## src/rtl/dct_transpose_buf.sv

```systemverilog
// 8x8 DCT transpose buffer: rescales row-pass rows, stores them ping-pong and emits columns; first column 1 cycle after row 8.
// Backpressure: in_ready drops only when both banks are full; columns hold stable while out_ready is low.
module dct_transpose_buf #(
  parameter int IN_W  = 12,
  parameter int OUT_W = 8,
  parameter int SHIFT = 4
) (
  input  logic               clk,
  input  logic               rst_n,
  input  logic               flush,
  input  logic               in_valid,
  output logic               in_ready,
  input  logic [8*IN_W-1:0]  in_data,
  output logic               out_valid,
  input  logic               out_ready,
  output logic [8*OUT_W-1:0] out_data,
  output logic [2:0]         out_col,
  output logic               out_last,
  output logic [7:0]         sat_cnt
);
  localparam int TW = IN_W + 1;
  localparam logic signed [TW-1:0] RND   = TW'(2 ** (SHIFT - 1));
  localparam logic signed [TW-1:0] MAX_V = TW'(2 ** (OUT_W - 1) - 1);
  localparam logic signed [TW-1:0] MIN_V = ~MAX_V;

  logic [OUT_W-1:0] mem [2][8][8];
  logic [1:0]       full;
  logic             wbank;
  logic             rbank;
  logic [2:0]       wrow;
  logic [2:0]       rcol;
  logic             wr_fire;
  logic             rd_fire;

  logic signed [TW-1:0] x_ext [8];
  logic signed [TW-1:0] t_val [8];
  logic [OUT_W-1:0]     conv  [8];
  logic [7:0]           sat_lane;
  logic [3:0]           sat_sum;
  logic [8:0]           sat_add;

  assign in_ready  = !full[wbank];
  assign out_valid = full[rbank];
  assign out_col   = rcol;
  assign out_last  = out_valid && (rcol == 3'd7);
  assign wr_fire   = in_valid && in_ready;
  assign rd_fire   = out_valid && out_ready;

  // Round half up, then clamp to the signed output range.
  always_comb begin
    sat_lane = '0;
    sat_sum  = '0;
    for (int c = 0; c < 8; c++) begin
      x_ext[c] = {in_data[(8-c)*IN_W-1], in_data[(7-c)*IN_W +: IN_W]};
      t_val[c] = (x_ext[c] + RND) >>> SHIFT;
      if (t_val[c] > MAX_V) begin
        conv[c]     = MAX_V[OUT_W-1:0];
        sat_lane[c] = 1'b1;
      end else if (t_val[c] < MIN_V) begin
        conv[c]     = MIN_V[OUT_W-1:0];
        sat_lane[c] = 1'b1;
      end else begin
        conv[c] = t_val[c][OUT_W-1:0];
      end
      sat_sum = sat_sum + {3'b000, sat_lane[c]};
    end
    sat_add = {1'b0, sat_cnt} + {5'b00000, sat_sum};
  end

  always_comb begin
    out_data = '0;
    for (int r = 0; r < 8; r++) begin
      out_data[(7-r)*OUT_W +: OUT_W] = mem[rbank][r][rcol];
    end
  end

  // Write and read complete on different banks, so both flag updates can land together.
  always_ff @(posedge clk or negedge rst_n) begin
    if (!rst_n) begin
      full    <= '0;
      wbank   <= 1'b0;
      rbank   <= 1'b0;
      wrow    <= '0;
      rcol    <= '0;
      sat_cnt <= '0;
      for (int b = 0; b < 2; b++) begin
        for (int r = 0; r < 8; r++) begin
          for (int c = 0; c < 8; c++) begin
            mem[b][r][c] <= '0;
          end
        end
      end
    end else if (flush) begin
      full    <= '0;
      wbank   <= 1'b0;
      rbank   <= 1'b0;
      wrow    <= '0;
      rcol    <= '0;
      sat_cnt <= '0;
    end else begin
      if (wr_fire) begin
        for (int c = 0; c < 8; c++) begin
          mem[wbank][wrow][c] <= conv[c];
        end
        sat_cnt <= sat_add[8] ? 8'hFF : sat_add[7:0];
        wrow    <= wrow + 3'd1;
        if (wrow == 3'd7) begin
          full[wbank] <= 1'b1;
          wbank       <= ~wbank;
        end
      end
      if (rd_fire) begin
        rcol <= rcol + 3'd1;
        if (rcol == 3'd7) begin
          full[rbank] <= 1'b0;
          rbank       <= ~rbank;
        end
      end
    end
  end
endmodule

```

## config.mk

```make
export PLATFORM = asap7
export DESIGN_NAME = dct_transpose_buf
export DESIGN_NICKNAME = d
export VERILOG_FILES = /design/src/rtl/dct_transpose_buf.sv
export SDC_FILE = /design/constraint.sdc
export NUM_CORES = 2
export LEC_CHECK = 0
export ABC_AREA = 0
export BUFFER_PORTS_ARGS = -buffer_cell BUFx4_ASAP7_75t_R
export CAP_MARGIN = 20
export CORE_MARGIN = 1
export CORE_UTILIZATION = 35
export CORNER = TC
export CTS_CLUSTER_DIAMETER = 40
export CTS_CLUSTER_SIZE = 30
export DETAILED_ROUTE_END_ITERATION = 10
export GPL_TIMING_DRIVEN = 0
export SLEW_MARGIN = 30
export SYNTH_ARGS = -nofsm -noshare
export SYNTH_HDL_FRONTEND = slang
export SYNTH_SLANG_ARGS = --single-unit
```

## constraint.sdc

```tcl
# times in ps, capacitances in fF
create_clock -name clk -period 870 [get_ports clk]
set_input_delay 174 -clock clk [delete_from_list [all_inputs] [get_ports clk]]
set_output_delay 174 -clock clk [all_outputs]
set_load 10 [all_outputs]
```

==> flow_summary_export.csv <==
group,metric,value,unit
outcome,status,"completed",
yosys,synth_seq_cells,1042,
timing,slew_violations,0,
floorplanning,die-area,2550,µm²
route,m2_length,9990,µm
timing,fin_crit,844,ps
route,drt-initial-drc-count,1822,
timing,final-hold-violation-count,0,
placement,pre_cts_ws,-135,ps
timing,holdWs,65.4,ps
route,m3WireLength,15600,µm
route,postRouteAntennaNets,0,
yosys,synth_area,824,µm²
setup_path,cp-start-kind,"primary input",
clock_network,clockRootBuffer,"BUFx16f",
yosys,synth-warning-count,1,
min_path,hp-class,"reg -> reg",
floorplanning,num_io_pins,179,
route,drc,0,
power_and_ir_drop,power.density,3250,nW/µm²
setup_path,crit_type,"in -> reg",
global_route,gr-total-overflow,0,
timing,timing.fmax,1190,MHz
clock_network,insertion_delay,97,ps
floorplanning,coreArea,2340,µm²
finish,area_growth,12.0,%
global_route,grt_pass1_wl,42000,µm
finish,seqCellArea,395,µm²
route,viasPerCell,8.80,
power_and_ir_drop,p_clk_share,31.2,%
setup_path,r2r_start,"sat_cnt[0]",
timing,fin_crit_sh,97.0,%
clock_network,tritoncts,"built",
finish,fillers,11600,
power_and_ir_drop,p_int,2030,µW
power_and_ir_drop,ir_worst_vdd,1.75,mV
route,avgRoutedWirePerCell,4.17,µm
timing,tightest_slew,269,ps
finish,n_antenna_cell,0,
floorplanning,die_h,50.5,µm
finish,multiInputGateArea,364,µm²
finish,drive_above_1_share,32.6,%
setup_path,r2r_end,"sat_cnt[5]",
timing,maxSlewHeadroom,15.9,%
setup_path,slowest_delay,120,ps
clock_network,cts_buffers,40,
yosys,yosysUniqueCellTypes,35,
route,dr.pass1.iters,5,
min_path,hold_depth,1,
clock_network,htreeDepth,2,
floorplanning,row_count,179,
timing,setup_viol,0,
global_route,grt_pass1_vias,54000,
global_route,grt_use_total,14.4,%
setup_path,worstPathArrival,919,ps
setup_path,reg2reg_slack,281,ps
power_and_ir_drop,combPwrFrac,24.4,%
setup_path,crit_buf_inv,3,
floorplanning,die_w,50.5,µm
yosys,synthCells,5953,
setup_path,cpLargestDelayFamily,"simple AND/OR/NAND/NOR gates",
setup_path,cp_common_cell,"FAx1",
finish,finalNetCount,7311,
min_path,min-delay-start,"sat_cnt[0]",
clock_network,clk_pin_slew_worst_paths,20,ps
clock_network,clock_path_buffers,3,
power_and_ir_drop,leakagePower,0.806,µW
global_route,grt_max_degree,99,
route,top_layer_used,"M7",
setup_path,crit_chain,"BUFx4 -> AND3x1 -> AND3x1 -> AND3x1 -> NAND2x1 -> NOR2x1 -> INVx2 -> FAx1 -> INVx1 -> FAx1 -> FAx1 -> FAx1 -> AO221x1 -> AND4x2 -> OR4x1 -> AND3x2",
power_and_ir_drop,power.switching,968,µW
route,wirelength,31900,µm
flow_run,max_cap_violations,0,
route,route.m4.wl,5090,µm
setup_path,crit_path_end_kind,"flop",
route,vias,67400,
floorplanning,initial_core_util,35.2,%
placement,hpwl,24000,µm
timing,finClkSkew,9.06,ps
power_and_ir_drop,seqPwrFrac,44.4,%
setup_path,cp_max_fo,4,
clock_network,cts_sinks,1042,
timing,fin_ws,26.4,ps
setup_path,rr_worst_depth,10,
placement,port_buffers,153,
placement,finalWeightedCongestion,0.648,
yosys,yosysSeqAreaShare,47.9,%
setup_path,cp_slowest_cell,"FAx1",
power_and_ir_drop,p_sw_share,32.3,%
yosys,syn_avg_cell_area,0.138,µm²
timing,rsz0062_at_grt,"no",
finish,final_core_util,39.4,%
setup_path,cp.required,945,ps
min_path,holdPathEnd,"sat_cnt[0]",
[power groups by stage]
stage	logic (µW)	registers [µW]	clock network [µW]
finish	731	1330	936
global route	753	1340	967
CTS	719	1330	929
detailed placement	718	1360	0
global placement	703	1390	0
floorplan	540	1350	0
[stage by stage]
stage / setup TNS [ps] / instance area (µm²) / std cells / total power [µW]
2_1_floorplan: 0 / 870 / 6994 / 1890
3_3_place_gp: -397663 / 898 / 7595 / 2090
3_5_place_dp: -1027 / 904 / 7608 / 2080
4_1_cts: 0 / 922 / 7654 / 2980
5_1_grt: 0 / 923 / 7656 / 3050
6_report: 0 / 923 / 7656 / 3000
[synthesized netlist by cell type (all sizes together)]
| cell type | instances | area [µm²] |
|---|---|---|
| OR4 | 4 | 0.408 |
| AOI221 | 1 | 0.204 |
| NOR2 | 201 | 17.6 |
| OR2 | 139 | 12.2 |
| FA | 4 | 0.816 |
| OR3 | 142 | 12.4 |
| XNOR2 | 23 | 3.70 |
| OA21 | 859 | 87.7 |
| DFFASRHQN | 1042 | 395 |
| OA211 | 449 | 52.4 |
| AND5 | 4 | 1.17 |
| MAJ | 1 | 0.131 |
| AND2 | 112 | 9.86 |
| INV | 569 | 24.9 |
| AO21 | 766 | 67.0 |
| OAI21 | 9 | 1.05 |
| AND4 | 7 | 0.729 |
| AO32 | 1 | 0.117 |
| BUF | 527 | 39.7 |
| XOR2 | 10 | 1.60 |
| AO221 | 3 | 0.437 |
| AND3 | 138 | 12.1 |
| NAND2 | 931 | 81.4 |
| TIEHI | 1 | 0.0437 |
| AOI211 | 4 | 0.700 |
| AOI21 | 6 | 0.700 |
[layout make-up]
cell class / count / area share, %
clock buffers: 41 / 1.88
repair buffers: 170 / 2.44
clock inverters: 3 / 0.0663
multi-input cells: 3814 / 39.5
tie cells: 1042 / 4.94
flip-flops and latches: 1042 / 42.8
plain buffers: 527 / 4.30
well taps: 448 / 1.42
inverters: 569 / 2.70
[per-layer routing]
metal | vias to the layer above | global-route usage, %
M7 | - | 0
M6 | 10 | 0.204
M5 | 47 | 3.44
M4 | 595 | 6.24
M3 | 6639 | 29.7
M2 | 39000 | 31.2
M1 | 21100 | -
[worst max-delay path by stage]
| stage | startpoint | to | slack (ps) | cells past startpoint |
|---|---|---|---|---|
| CTS | in_data[40] | sat_cnt[5] | 36 | 16 |
| global placement | rst_n | mem[818] | -544 | 1 |
| detailed placement | in_data[40] | sat_cnt[5] | -135 | 16 |
| floorplan | in_data[3] | sat_cnt[5] | 140 | 15 |
| global route | in_data[40] | sat_cnt[5] | 7 | 16 |
| finish | in_data[40] | sat_cnt[5] | 26 | 16 |
[kinds of logic after synthesis]
group                      synth area share (%)
AOI/OAI and AO/OA                          25.5
and+or+nand+nor                            17.9
buffers and inverters                      7.85
DFF                                        47.9
xor gates and xnor gates                  0.644
adders and majority gates                 0.115
other                                   0.00531
[state kept, by name (all words and copies together), names as in the netlist]
signal,count
mem,1024
sat_cnt,8
out_col,3
wrow,3
full,2
rbank,1
wbank,1
[placed cells by master, fill, tap and decap left out, types with 10 or more instances in the layout]
cell / n
AND2x2: 111
AND3x1: 134
AO21x1: 765
BUFx2: 467
BUFx24: 51
BUFx3: 53
BUFx4: 152
DFFASRHQNx1: 1042
INVx1: 565
NAND2x1: 931
NOR2x1: 201
OA211x2: 449
OA21x2: 859
OR2x2: 139
OR3x1: 142
TIEHIx1: 1042
XNOR2x2: 22
XOR2x2: 10
[timing repair]
| item | in CTS | in global routing |
|---|---|---|
| gates resized for setup | 0 | 0 |
| setup endpoints to repair | 8 | 0 |
| hold buffers | 0 | 0 |
| setup buffers | 2 | 0 |
Note: power is estimated with default switching activity, not from simulation.
